<file path="src/rtl/otter_mem_pkg.sv">
// Shared types and constants for the OTTER main-memory port arbiter.
package otter_mem_pkg;

  typedef enum logic [1:0] {IDLE, ISSUE, WAIT, DONE} arb_state_t;

  typedef enum logic {OWN_IF, OWN_MA} arb_owner_t;

  localparam logic [2:0] MEM_SIZE_WORD = 3'b010;

  typedef struct packed {
    logic [31:0] addr;
    logic [31:0] wdata;
    logic [2:0]  size;
    logic        we;
  } mem_req_t;

endpackage

</file>
<file path="src/rtl/mem_port_arbiter.sv">
// Shares the single-ported OTTER main memory between instruction fetch (IF)
// and the memory-stage load/store path (MA), one transaction in flight.
module mem_port_arbiter
  import otter_mem_pkg::*;
#(
  parameter int MEM_LATENCY     = 2,
  parameter int MAX_DATA_STREAK = 4
) (
  input  logic        ARB_CLOCK,
  input  logic        ARB_RESET,
  input  logic        IF_REQ,
  input  logic [31:0] IF_ADDR,
  output logic [31:0] IF_RDATA,
  output logic        IF_VALID,
  input  logic        MA_REQ,
  input  logic        MA_WE,
  input  logic [31:0] MA_ADDR,
  input  logic [31:0] MA_WDATA,
  input  logic [2:0]  MA_SIZE,
  output logic [31:0] MA_RDATA,
  output logic        MA_VALID,
  output logic [31:0] MEM_ADDR,
  output logic [31:0] MEM_WDATA,
  output logic [2:0]  MEM_SIZE,
  output logic        MEM_RDEN,
  output logic        MEM_WE,
  input  logic [31:0] MEM_RDATA,
  output logic        STALL_IF,
  output logic        STALL_MA
);

  // state | meaning
  // IDLE  | nothing in flight; arbitrate and capture the winner's payload
  // ISSUE | memory enable high for exactly one cycle
  // WAIT  | latency down-counter runs; read data captured at terminal count
  // DONE  | owner's VALID pulses with the captured word

  localparam int CNT_W    = (MEM_LATENCY > 1) ? $clog2(MEM_LATENCY) : 1;
  localparam int STREAK_W = $clog2(MAX_DATA_STREAK + 1);

  localparam logic [CNT_W-1:0]    CNT_LOAD   = CNT_W'(MEM_LATENCY - 1);
  localparam logic [STREAK_W-1:0] STREAK_MAX = STREAK_W'(MAX_DATA_STREAK);

  arb_state_t          state_q, state_d;
  arb_owner_t          owner_q, owner_d;
  mem_req_t            req_q, req_d;
  logic [CNT_W-1:0]    cnt_q, cnt_d;
  logic [STREAK_W-1:0] streak_q, streak_d;
  logic [31:0]         if_rdata_q, if_rdata_d;
  logic [31:0]         ma_rdata_q, ma_rdata_d;
  logic                grant_if, grant_ma;
  logic                cnt_tc;

  assign cnt_tc = (cnt_q == '0);

  // MA wins ties until it has taken MAX_DATA_STREAK grants in a row past a waiting IF.
  always_comb begin
    grant_if = 1'b0;
    grant_ma = 1'b0;
    if (state_q == IDLE) begin
      if (IF_REQ && (!MA_REQ || (streak_q == STREAK_MAX))) begin
        grant_if = 1'b1;
      end else if (MA_REQ) begin
        grant_ma = 1'b1;
      end
    end
  end

  always_ff @(posedge ARB_CLOCK) begin
    if (ARB_RESET) begin
      state_q <= IDLE;
    end else begin
      state_q <= state_d;
    end
  end

  always_comb begin
    state_d = state_q;
    case (state_q)
      IDLE:    if (grant_if || grant_ma) state_d = ISSUE;
      ISSUE:   state_d = WAIT;
      WAIT:    if (cnt_tc) state_d = DONE;
      DONE:    state_d = IDLE;
      default: state_d = IDLE;
    endcase
  end

  always_comb begin
    MEM_RDEN = 1'b0;
    MEM_WE   = 1'b0;
    IF_VALID = 1'b0;
    MA_VALID = 1'b0;
    case (state_q)
      ISSUE: begin
        MEM_RDEN = ~req_q.we;
        MEM_WE   = req_q.we;
      end
      DONE: begin
        IF_VALID = (owner_q == OWN_IF);
        MA_VALID = (owner_q == OWN_MA);
      end
      default: ;
    endcase
  end

  always_comb begin
    req_d      = req_q;
    owner_d    = owner_q;
    cnt_d      = cnt_q;
    streak_d   = streak_q;
    if_rdata_d = if_rdata_q;
    ma_rdata_d = ma_rdata_q;

    if (grant_if) begin
      req_d    = '{addr: IF_ADDR, wdata: 32'h0, size: MEM_SIZE_WORD, we: 1'b0};
      owner_d  = OWN_IF;
      streak_d = '0;
    end else if (grant_ma) begin
      req_d   = '{addr: MA_ADDR, wdata: MA_WDATA, size: MA_SIZE, we: MA_WE};
      owner_d = OWN_MA;
      if (!IF_REQ) begin
        streak_d = '0;
      end else if (streak_q != STREAK_MAX) begin
        streak_d = streak_q + STREAK_W'(1);
      end
    end

    if (state_q == ISSUE) begin
      cnt_d = CNT_LOAD;
    end else if (state_q == WAIT) begin
      if (cnt_tc) begin
        // A store has no read data; its owner sees zero.
        if (owner_q == OWN_IF) begin
          if_rdata_d = req_q.we ? 32'h0 : MEM_RDATA;
        end else begin
          ma_rdata_d = req_q.we ? 32'h0 : MEM_RDATA;
        end
      end else begin
        cnt_d = cnt_q - CNT_W'(1);
      end
    end
  end

  always_ff @(posedge ARB_CLOCK) begin
    if (ARB_RESET) begin
      req_q      <= '0;
      owner_q    <= OWN_IF;
      cnt_q      <= '0;
      streak_q   <= '0;
      if_rdata_q <= '0;
      ma_rdata_q <= '0;
    end else begin
      req_q      <= req_d;
      owner_q    <= owner_d;
      cnt_q      <= cnt_d;
      streak_q   <= streak_d;
      if_rdata_q <= if_rdata_d;
      ma_rdata_q <= ma_rdata_d;
    end
  end

  assign MEM_ADDR  = req_q.addr;
  assign MEM_WDATA = req_q.wdata;
  assign MEM_SIZE  = req_q.size;
  assign IF_RDATA  = if_rdata_q;
  assign MA_RDATA  = ma_rdata_q;
  assign STALL_IF  = IF_REQ & ~IF_VALID;
  assign STALL_MA  = MA_REQ & ~MA_VALID;

endmodule
</file>
<file path="config.mk">
export PLATFORM = asap7
export DESIGN_NAME = mem_port_arbiter
export DESIGN_NICKNAME = d
export VERILOG_FILES = /design/src/rtl/otter_mem_pkg.sv /design/src/rtl/mem_port_arbiter.sv
export SDC_FILE = /design/constraint.sdc
export NUM_CORES = 1
export LEC_CHECK = 0
export ABC_AREA = 1
export BUFFER_PORTS_ARGS = -buffer_cell BUFx2_ASAP7_75t_R
export CORE_MARGIN = 2
export CORE_UTILIZATION = 50
export CORNER = WC
export CTS_BUF_LIST = BUFx4_ASAP7_75t_R
export CTS_CLUSTER_SIZE = 12
export DETAILED_ROUTE_END_ITERATION = 7
export PLACE_DENSITY = 0.79
export SYNTH_ARGS = -nofsm -noshare
export SYNTH_HDL_FRONTEND = slang
export SYNTH_SLANG_ARGS = --single-unit
</file>
<file path="constraint.sdc">
# times in ps, capacitances in fF
create_clock -name ARB_CLOCK -period 500 [get_ports ARB_CLOCK]
set_input_delay 25 -clock ARB_CLOCK [delete_from_list [all_inputs] [get_ports ARB_CLOCK]]
set_output_delay 25 -clock ARB_CLOCK [all_outputs]
set_load 2 [all_outputs]
</file>
==> results.sh, run 1 <==
export IMPL_synth_warnings=1
export IMPL_r2r_start="streak_q[0]"
export IMPL_p_clk_frac=0.192
export IMPL_ant_nets=0
export IMPL_synth_seq_cells=139
export IMPL_skew_ps=7.41
export IMPL_ios=273
export IMPL_power_switching_w=0.000323
export IMPL_gp_congestion=0.567
export IMPL_seq_area_frac_synth=0.375
export IMPL_grt_max_degree=47
export IMPL_cp_slowest_cell="DFFHQNx1"
export IMPL_start_kind="flip-flop"
export IMPL_timing_worst_setup_path_type="flip-flop to flip-flop"
export IMPL_tightest_slew_ps=232
export IMPL_diodes=0
export IMPL_setup_viol=0
export IMPL_track_usage=0.102
export IMPL_cts_tree="done"
export IMPL_syn_to_final_growth_pct=40.4
export IMPL_cts_buffers=17
export IMPL_postCtsSetupBuffers=0
export IMPL_cts_root_buffer="BUFx4"
export IMPL_via_per_inst=6.31
export IMPL_worstSetupPathDepth=8
export IMPL_rows=53
export IMPL_synth_fa_ha_area_frac=0
export IMPL_dieArea_um2=350
export IMPL_drc=0
export IMPL_yosysUniqueCellTypes=18
export IMPL_rsz0062_at_grt="false"
export IMPL_status="completed"
export IMPL_period_minus_slack_ps=454
export IMPL_cp_required_ps=591
export IMPL_tns_ps=0
export IMPL_power_frac_comb=0.419
export IMPL_hpwl_um=1920
export IMPL_reg2regPathDepth=8
export IMPL_start_util=0.516
export IMPL_clk_latency_ps=108
export IMPL_clkTransAtPathRegs_ps=37
export IMPL_seqPwrFrac=0.389
export IMPL_swShare=0.373
export IMPL_synth_xor_area_frac=0
export IMPL_routedWlPerCell_um=2.16
export IMPL_vias=9933
export IMPL_die_h_um=18.7
export IMPL_hp_class="primary input to flip-flop"
export IMPL_die_w_um=18.7
export IMPL_drt_total_wl_um=3400
export IMPL_first_pass_iters=4
export IMPL_syn_area_per_cell_um2=0.118
export IMPL_p_int_w=0.000540
export IMPL_wl_m4_um=502
export IMPL_clock_sinks=139
export IMPL_io_buffers=272
export IMPL_grt_pass1_wl_um=4520
export IMPL_slowest_delay_ps=122
export IMPL_drt_iter0_drc=168
export IMPL_r2r_end="MEM_ADDR[5]"
export IMPL_worst_path_buf_inv=3
export IMPL_htreeDepth=4
export IMPL_wl_m3_um=1630
export IMPL_grt_pass1_vias=8678
export IMPL_critPathTopFamily="buffers and inverters"
export IMPL_relSlewSlack=0.274
export IMPL_vdd_ir_drop_max_mv=2.11
export IMPL_crit_end="MEM_ADDR[5]"
export IMPL_syn_num_nets=1051
export IMPL_finalMaxSlewViolations=0
export IMPL_power_density_mw_per_mm2=5700
export IMPL_synth_compound_area_share=0.261
export IMPL_end_kind="flip-flop"
export IMPL_max_freq_mhz=2200
export IMPL_drive_above_1_share=0.489
export IMPL_p_total_w=0.000865
export IMPL_core_um2=209
export IMPL_max_cap_violations=0
export IMPL_power_leakage_nw=1840
export IMPL_finalNetCount=1590
export IMPL_crit_start="streak_q[0]"
export IMPL_netlist_instances=915
export IMPL_m2Wirelength_um=1070
export IMPL_hold_violations=0
export IMPL_cp_arrival_ps=545
export IMPL_r2r_slack_ps=46
export IMPL_cts_buffer_depth=2
export IMPL_synth_comb_area_leader="compound AO/OA/AOI/OAI gates"
export IMPL_fin_crit_sh=0.908
export IMPL_cp_max_fo=46
export IMPL_crit_chain="NAND2x1 > NOR2x1 > AOI21x1 > BUFx6f > NAND2x1 > BUFx2 > AOI21x1 > BUFx2"
export IMPL_yosys_area_share_simple=0.208
export IMPL_overflow=0
export IMPL_synth_cell_area_um2=108
==> timing repair <==
action | CTS | global route
resized for setup | 0 | 0
endpoints found under the hold margin | 134 | 90
hold buffers | 244 | 114
==> power groups by stage <==
stage / combinational (W) / sequential [W] / clock [W]
3_5_place_dp: 0.000283 / 0.000346 / 0
6_report: 0.000362 / 0.000337 / 0.000166
4_1_cts: 0.000338 / 0.000335 / 0.000167
2_1_floorplan: 0.000240 / 0.000344 / 0
3_3_place_gp: 0.000281 / 0.000345 / 0
5_1_grt: 0.000378 / 0.000338 / 0.000175
==> how the worst min path moves through the flow <==
stage / startpoint / to / cells after the start
2_1_floorplan: MA_SIZE[1] / MEM_SIZE[1] / 2
6_report: MEM_RDATA[19] / IF_RDATA[19] / 5
3_5_place_dp: MA_SIZE[1] / MEM_SIZE[1] / 3
3_3_place_gp: MA_SIZE[1] / MEM_SIZE[1] / 3
5_1_grt: MEM_RDATA[20] / IF_RDATA[20] / 5
4_1_cts: MA_ADDR[4] / MEM_ADDR[4] / 4
==> registers in the layout, summed over array words and instances, names as in the netlist <==
register,flops
IF_RDATA,32
MA_RDATA,32
MEM_ADDR,32
MEM_WDATA,32
MEM_SIZE,3
streak_q,3
state_q,2
cnt_q,1
owner_q,1
req_q,1
==> area by class of cell <==
type,instances,area (um2)
Fill cell,892,57.7
Multi-Input combinational cell,504,50.6
Sequential cell,139,40.5
Clock inverter,14,1.40
Clock buffer,18,1.84
Tap cell,106,3.09
Inverter,144,6.34
Timing Repair Buffer,648,47.9
==> layer usage <==
metal | up-vias | share of wire | global-route usage
M7 | - | 0 | 0
M6 | 0 | 0 | 0
M5 | 0 | 0.058 | 0.0342
M4 | 193 | 0.15 | 0.0653
M3 | 830 | 0.48 | 0.198
M2 | 5087 | 0.31 | 0.202
M1 | 3823 | - | -
==> cells in the mapped netlist <==
| master | instances | area share |
|---|---|---|
| BUFx2 | 98 | 0.066 |
| NAND2x1 | 119 | 0.096 |
| BUFx4f | 1 | 0.0011 |
| BUFx6f | 14 | 0.019 |
| AND3x1 | 4 | 0.0032 |
| DFFHQNx1 | 139 | 0.38 |
| OA21x2 | 1 | 0.00094 |
| BUFx3 | 15 | 0.012 |
| OR3x1 | 3 | 0.0024 |
| NAND3x1 | 2 | 0.0030 |
| INVx1 | 144 | 0.058 |
| AO21x1 | 34 | 0.028 |
| OAI21x1 | 83 | 0.090 |
| AOI21x1 | 128 | 0.14 |
| OA211x2 | 1 | 0.0011 |
| NOR2x1 | 93 | 0.075 |
| AND2x2 | 34 | 0.028 |
| AOI211x1 | 2 | 0.0032 |
==> metrics by stage <==
step	setup slack (ps)	hold slack, ps	area (um2)	utilization	instances
after floorplan	118	31.8	108	-	915
after global placement	80.7	59.1	122	0.584	1183
after detailed placement	72.1	61.0	122	0.584	1183
after CTS	57.2	-33.1	143	0.685	1459
after global routing	29.3	0.184	152	0.724	1573
final	46.2	7.05	152	0.724	1573
==> tightest hold or removal path, delay by kind of cell <==
family / cells / cell delay [ps]
buffers and inverters: 2 / 51
AOI/OAI and AO/OA: 1 / 17
and+or+nand+nor: 2 / 45
==> cells by family after synthesis <==
family | Yosys count
AOI/OAI and AO/OA | 249
DFF | 139
buffers and inverters | 272
and+or+nand+nor | 255
==> placed cells by master (no fill, tap or decap), types with 4 or more instances in the layout <==
cell	instances
BUFx5	8
NOR2x1	93
NAND2x1	119
AO21x1	34
OAI21x1	83
INVx4	4
AND2x2	34
AND3x1	4
DFFHQNx1	139
BUFx4	18
INVx1	143
BUFx2	633
AOI21x1	128
INVx2	4
BUFx3	4
(Power assumes the default switching activity.)
==> run 2: changes to the inputs <==
--- a/config.mk
+++ b/config.mk
@@ -6,14 +6,14 @@
 export NUM_CORES = 1
 export LEC_CHECK = 0
 export ABC_AREA = 1
-export BUFFER_PORTS_ARGS = -buffer_cell BUFx2_ASAP7_75t_R
 export CORE_MARGIN = 2
 export CORE_UTILIZATION = 50
 export CORNER = WC
 export CTS_BUF_LIST = BUFx4_ASAP7_75t_R
-export CTS_CLUSTER_SIZE = 12
+export CTS_CLUSTER_SIZE = 8
 export DETAILED_ROUTE_END_ITERATION = 7
-export PLACE_DENSITY = 0.79
+export DONT_BUFFER_PORTS = 1
+export PLACE_DENSITY = 0.7
 export SYNTH_ARGS = -nofsm -noshare
 export SYNTH_HDL_FRONTEND = slang
 export SYNTH_SLANG_ARGS = --single-unit
==> constraint.sdc (replaced) <==
# times in ps, capacitances in fF
create_clock -name ARB_CLOCK -period 380 [get_ports ARB_CLOCK]
set_input_delay 19 -clock ARB_CLOCK [delete_from_list [all_inputs] [get_ports ARB_CLOCK]]
set_output_delay 19 -clock ARB_CLOCK [all_outputs]
set_load 2 [all_outputs]
==> run 2 against run 1 <==
Compared with the run above:
- the run now ends with negative hold slack unresolved
- count of clock-buffer cells in the layout shrank 1
- clock skew grew 3.8 ps
- sequential power grew 30%
- largest power group is now registers
==> results.sh, run 2 (synthesis gave the netlist of run 1 again) <==
export IMPL_slowest_delay_ps=88
export IMPL_m2Wirelength_um=935
export IMPL_finalNetCount=1408
export IMPL_cts_buffer_depth=2
export IMPL_vias=8879
export IMPL_crit_chain="BUFx2 > NAND2x1 > OR3x1 > BUFx8 > OAI21x1 > BUFx2 > NOR2x1"
export IMPL_gp_congestion=0.550
export IMPL_hold_worst_slack_ps=-64.3
export IMPL_syn_to_final_growth_pct=31.0
export IMPL_worst_path_buf_inv=3
export IMPL_grt_pass1_vias=7109
export IMPL_clkTransAtPathRegs_ps=43
export IMPL_period_minus_slack_ps=376
export IMPL_violations="negative hold slack"
export IMPL_vdd_ir_drop_max_mv=2.88
export IMPL_cts_root_buffer="BUFx4"
export IMPL_rows=53
export IMPL_hp_class="primary input to flip-flop"
export IMPL_clk_latency_ps=115
export IMPL_timing_worst_setup_path_type="flip-flop to flip-flop"
export IMPL_relSlewSlack=0.276
export IMPL_start_util=0.516
export IMPL_layout_commonest_cell="BUFx2"
export IMPL_start_kind="flip-flop"
export IMPL_cp_slowest_cell="DFFHQNx1"
export IMPL_dieArea_um2=350
export IMPL_cp_required_ps=471
export IMPL_fin_crit_sh=0.991
export IMPL_drt_total_wl_um=3080
export IMPL_power_density_mw_per_mm2=7640
export IMPL_via_per_inst=6.38
export IMPL_end_kind="flip-flop"
export IMPL_layout_common_cells="BUFx2 (435), INVx1 (140), DFFHQNx1 (139), AOI21x1 (128), NAND2x1 (117)"
export IMPL_max_freq_mhz=2660
export IMPL_hold_violations=33
export IMPL_power_leakage_nw=1610
export IMPL_skew_ps=11.2
export IMPL_overflow=0
export IMPL_first_pass_iters=4
export IMPL_wl_m3_um=1490
export IMPL_cp_arrival_ps=468
export IMPL_core_um2=209
export IMPL_ios=273
export IMPL_grt_max_degree=38
export IMPL_cts_tree="done"
export IMPL_fin_util=0.676
export IMPL_ant_nets=0
export IMPL_io_buffers=0
export IMPL_diodes=0
export IMPL_wl_m4_um=413
export IMPL_clock_sinks=139
export IMPL_rsz0062_at_grt="true"
export IMPL_max_cap_violations=0
export IMPL_cts_buffers=17
export IMPL_die_w_um=18.7
export IMPL_drc=0
export IMPL_routedWlPerCell_um=2.21
export IMPL_tns_ps=0
export IMPL_hpwl_um=1830
export IMPL_finalMaxSlewViolations=0
export IMPL_status="finished with violations"
export IMPL_tightest_slew_ps=232
export IMPL_cp_max_fo=32
export IMPL_track_usage=0.0879
export IMPL_htreeDepth=4
export IMPL_die_h_um=18.7
export IMPL_drive_above_1_share=0.424
export IMPL_grt_pass1_wl_um=3850
export IMPL_crit_path_frequent_cell="BUFx2"
export IMPL_critPathTopFamily="buffers and inverters"
export IMPL_setup_viol=0
export IMPL_drt_iter0_drc=179
run 2: layout make-up:
type | instances | area (um2)
Fill cell | 923 | 67.8
Tap cell | 106 | 3.09
Timing Repair Buffer | 466 | 36.0
Sequential cell | 139 | 40.5
Clock buffer | 17 | 1.74
Inverter | 144 | 6.39
Clock inverter | 15 | 2.68
Multi-Input combinational cell | 504 | 51.1
run 2: worst min-delay path, stage by stage:
cell     delay [ps]
BUFx2            24
NAND2x1          19
AOI21x1          15
run 2: worst paths after layout:
kind | cells after the start | endpoint | slack (ps) | from
setup / recovery | 7 | MA_RDATA[1] | 4 | state_q[0]
hold / removal | 3 | MEM_ADDR[8] | -64 | MA_ADDR[8]
setup reg to reg | 7 | MA_RDATA[1] | 4 | state_q[0]
hold reg to reg | 2 | MEM_ADDR[10] | 98 | MEM_ADDR[10]
run 2: metrics by stage:
stage | cell area (um2) | setup slack (ps) | total power, W | std cells | hold WS, ps
final | 142 | 3.53 | 0.00108 | 1391 | -64.3
after global routing | 142 | -5.16 | 0.00112 | 1391 | -74.0
after CTS | 123 | -3.34 | 0.00103 | 1149 | -94.8
after detailed placement | 104 | 24.0 | 0.000763 | 921 | 20.8
after global placement | 104 | 29.4 | 0.000762 | 921 | 20.3
after floorplan | 108 | 12.7 | 0.000767 | 915 | 25.8
run 2: report_power, final:
group,switching [W],internal (W),total [W]
Sequential,0.0000190,0.000419,0.000438
Combinational,0.000244,0.000160,0.000405
Clock,0.000153,0.0000851,0.000238
Total,0.000415,0.000664,0.00108
run 2: repair_timing:
item                                   CTS  global route
setup endpoints to repair                4           132
pin swaps                                1             2
gates cloned                             0             4
hold buffers                           192           233
endpoints found under the hold margin  137            69
setup buffers                            5             5
run 2: layer usage:
| metal | up-vias | track usage | share of wire |
|---|---|---|---|
| M1 | 3459 | - | - |
| M2 | 4515 | 0.173 | 0.30 |
| M3 | 697 | 0.164 | 0.48 |
| M4 | 196 | 0.0532 | 0.13 |
| M5 | 6 | 0.0447 | 0.073 |
| M6 | 6 | 0 | 0.00032 |
| M7 | - | 0 | 0.0042 |
==> run 3: changes to the inputs <==
--- a/config.mk
+++ b/config.mk
@@ -13,6 +13,7 @@
 export CTS_CLUSTER_SIZE = 8
 export DETAILED_ROUTE_END_ITERATION = 7
 export DONT_BUFFER_PORTS = 1
+export HOLD_SLACK_MARGIN = 15.0
 export PLACE_DENSITY = 0.7
 export SYNTH_ARGS = -nofsm -noshare
 export SYNTH_HDL_FRONTEND = slang
==> run 3 against run 2 <==
Compared with the run above:
- the flow still finishes with violations (negative hold slack)
- register-to-register slack got worse by 2 ps
- flip-flop and latch count unchanged
- first-iteration DRC count rose by 21%
- wire length shrank 2.4%
- clock skew is 0.33 ps higher
- fmax shrank 0.58%
- clock power barely moved
- critical path type unchanged
- highest routed layer unchanged
==> results.sh, run 3 (synthesis gave the netlist of run 1 again) <==
export IMPL_relSlewSlack=0.490
export IMPL_timing_worst_setup_path_type="flip-flop to flip-flop"
export IMPL_cp_required_ps=470
export IMPL_ios=273
export IMPL_cp_arrival_ps=469
export IMPL_wl_m4_um=401
export IMPL_crit_chain="BUFx2 > AND2x4 > NAND2x2 > AOI21x1 > BUFx10 > NAND2x1 > AOI21x1"
export IMPL_diodes=0
export IMPL_power_leakage_nw=1610
export IMPL_crit_path_frequent_cell="AOI21x1"
export IMPL_first_pass_iters=4
export IMPL_hold_worst_slack_ps=-71.6
export IMPL_cp_max_fo=24
export IMPL_cts_root_buffer="BUFx4"
export IMPL_m2Wirelength_um=928
export IMPL_status="finished with violations"
export IMPL_drt_total_wl_um=3010
export IMPL_die_w_um=18.7
export IMPL_critPathTopFamily="buffers and inverters"
export IMPL_worst_path_buf_inv=2
export IMPL_htreeDepth=4
export IMPL_max_freq_mhz=2640
export IMPL_finalMaxSlewViolations=0
export IMPL_period_minus_slack_ps=379
export IMPL_power_density_mw_per_mm2=7590
export IMPL_skew_ps=11.5
export IMPL_io_buffers=0
export IMPL_stdcell_area_um2=142
export IMPL_ant_nets=0
export IMPL_overflow=0
export IMPL_max_cap_violations=0
export IMPL_syn_to_final_growth_pct=31.5
export IMPL_drive_above_1_share=0.428
export IMPL_tightest_slew_ps=163
export IMPL_hp_class="primary input to flip-flop"
export IMPL_routedWlPerCell_um=2.15
export IMPL_grt_max_degree=51
export IMPL_cts_buffers=17
export IMPL_via_per_inst=6.30
export IMPL_hpwl_um=1830
export IMPL_gp_congestion=0.550
export IMPL_core_um2=209
export IMPL_multi_input_area_um2=51.1
export IMPL_hold_violations=49
export IMPL_postPlaceCellArea_um2=104
export IMPL_cts_buffer_depth=2
export IMPL_layout_commonest_cell="BUFx2"
export IMPL_drt_iter0_drc=217
export IMPL_slowest_delay_ps=88
export IMPL_rsz0062_at_grt="true"
export IMPL_clock_sinks=139
export IMPL_seq_area_um2=40.5
export IMPL_finalNetCount=1414
export IMPL_layout_common_cells="BUFx2 (441), INVx1 (141), DFFHQNx1 (139), AOI21x1 (128), NAND2x1 (116)"
export IMPL_wl_m3_um=1420
export IMPL_grt_pass1_wl_um=3820
export IMPL_drc=0
export IMPL_fin_crit_sh=0.996
export IMPL_end_kind="flip-flop"
export IMPL_rows=53
export IMPL_setup_viol=0
export IMPL_track_usage=0.0872
export IMPL_vdd_ir_drop_max_mv=2.74
export IMPL_p_total_w=0.00108
export IMPL_start_util=0.516
export IMPL_vias=8805
export IMPL_violations="negative hold slack"
export IMPL_cp_slowest_cell="DFFHQNx1"
export IMPL_clk_latency_ps=116
export IMPL_cts_tree="done"
export IMPL_grt_pass1_vias=7120
export IMPL_start_kind="flip-flop"
export IMPL_clkTransAtPathRegs_ps=43
export IMPL_die_h_um=18.7
export IMPL_fillCellCount=916
export IMPL_dieArea_um2=350
==> run 3: layout make-up <==
| class | instances | area share |
|---|---|---|
| Multi-Input combinational cell | 504 | 0.360 |
| Tap cell | 106 | 0.0218 |
| Clock buffer | 17 | 0.0122 |
| Timing Repair Buffer | 472 | 0.257 |
| Clock inverter | 15 | 0.0189 |
| Inverter | 144 | 0.0448 |
| Sequential cell | 139 | 0.285 |
==> run 3: final timing paths <==
kind | start | end | slack (ps) | cells after the start
worst max-delay path | state_q[0] | MEM_ADDR[3] | 1 | 7
worst min-delay path | MA_REQ | owner_q | -72 | 2
worst max register to register | state_q[0] | MEM_ADDR[3] | 1 | 7
worst min register to register | MEM_ADDR[15] | MEM_ADDR[15] | 98 | 2
==> run 3: metrics by stage <==
stage / hold slack [ps] / util / TNS, ps / std cells / worst slack (ps)
floorplan: 25.8 / - / 0 / 915 / 12.7
global placement: 20.3 / 0.495 / 0 / 921 / 29.4
detailed placement: 20.8 / 0.495 / 0 / 921 / 24.0
CTS: -95.2 / 0.587 / -4.43 / 1151 / -3.34
global route: -77.2 / 0.678 / -45.6 / 1397 / -6.89
finish: -71.6 / 0.678 / 0 / 1397 / 1.34
==> run 3: what timing repair did <==
item | CTS | global route
cloned | 0 | 3
setup endpoints to repair | 4 | 129
hold buffers | 194 | 234
hold endpoints to repair | 137 | 105
pin swaps | 1 | 5
setup buffers | 5 | 9
==> run 3: worst reg2reg max path: cells and delay by family (launching register included) <==
family	cells	stage delay, ps
AO/OA/AOI/OAI	2	72
buffers and inverters	2	106
flip-flops	1	88
AND/OR/NAND/NOR	3	88
==> run 3: per-layer routing <==
layer	vias up	share of wire	global-route usage
M4	191	0.13	0.0532
M6	2	0	0
M1	3471	-	-
M2	4503	0.31	0.170
M3	634	0.47	0.164
M5	4	0.082	0.0431
M7	-	0.0017	0
==> run 3: power by group <==
part	switching, W	internal (W)
Combinational	0.000242	0.000160
Sequential	0.0000185	0.000419
Clock	0.000152	0.0000851
Total	0.000412	0.000664
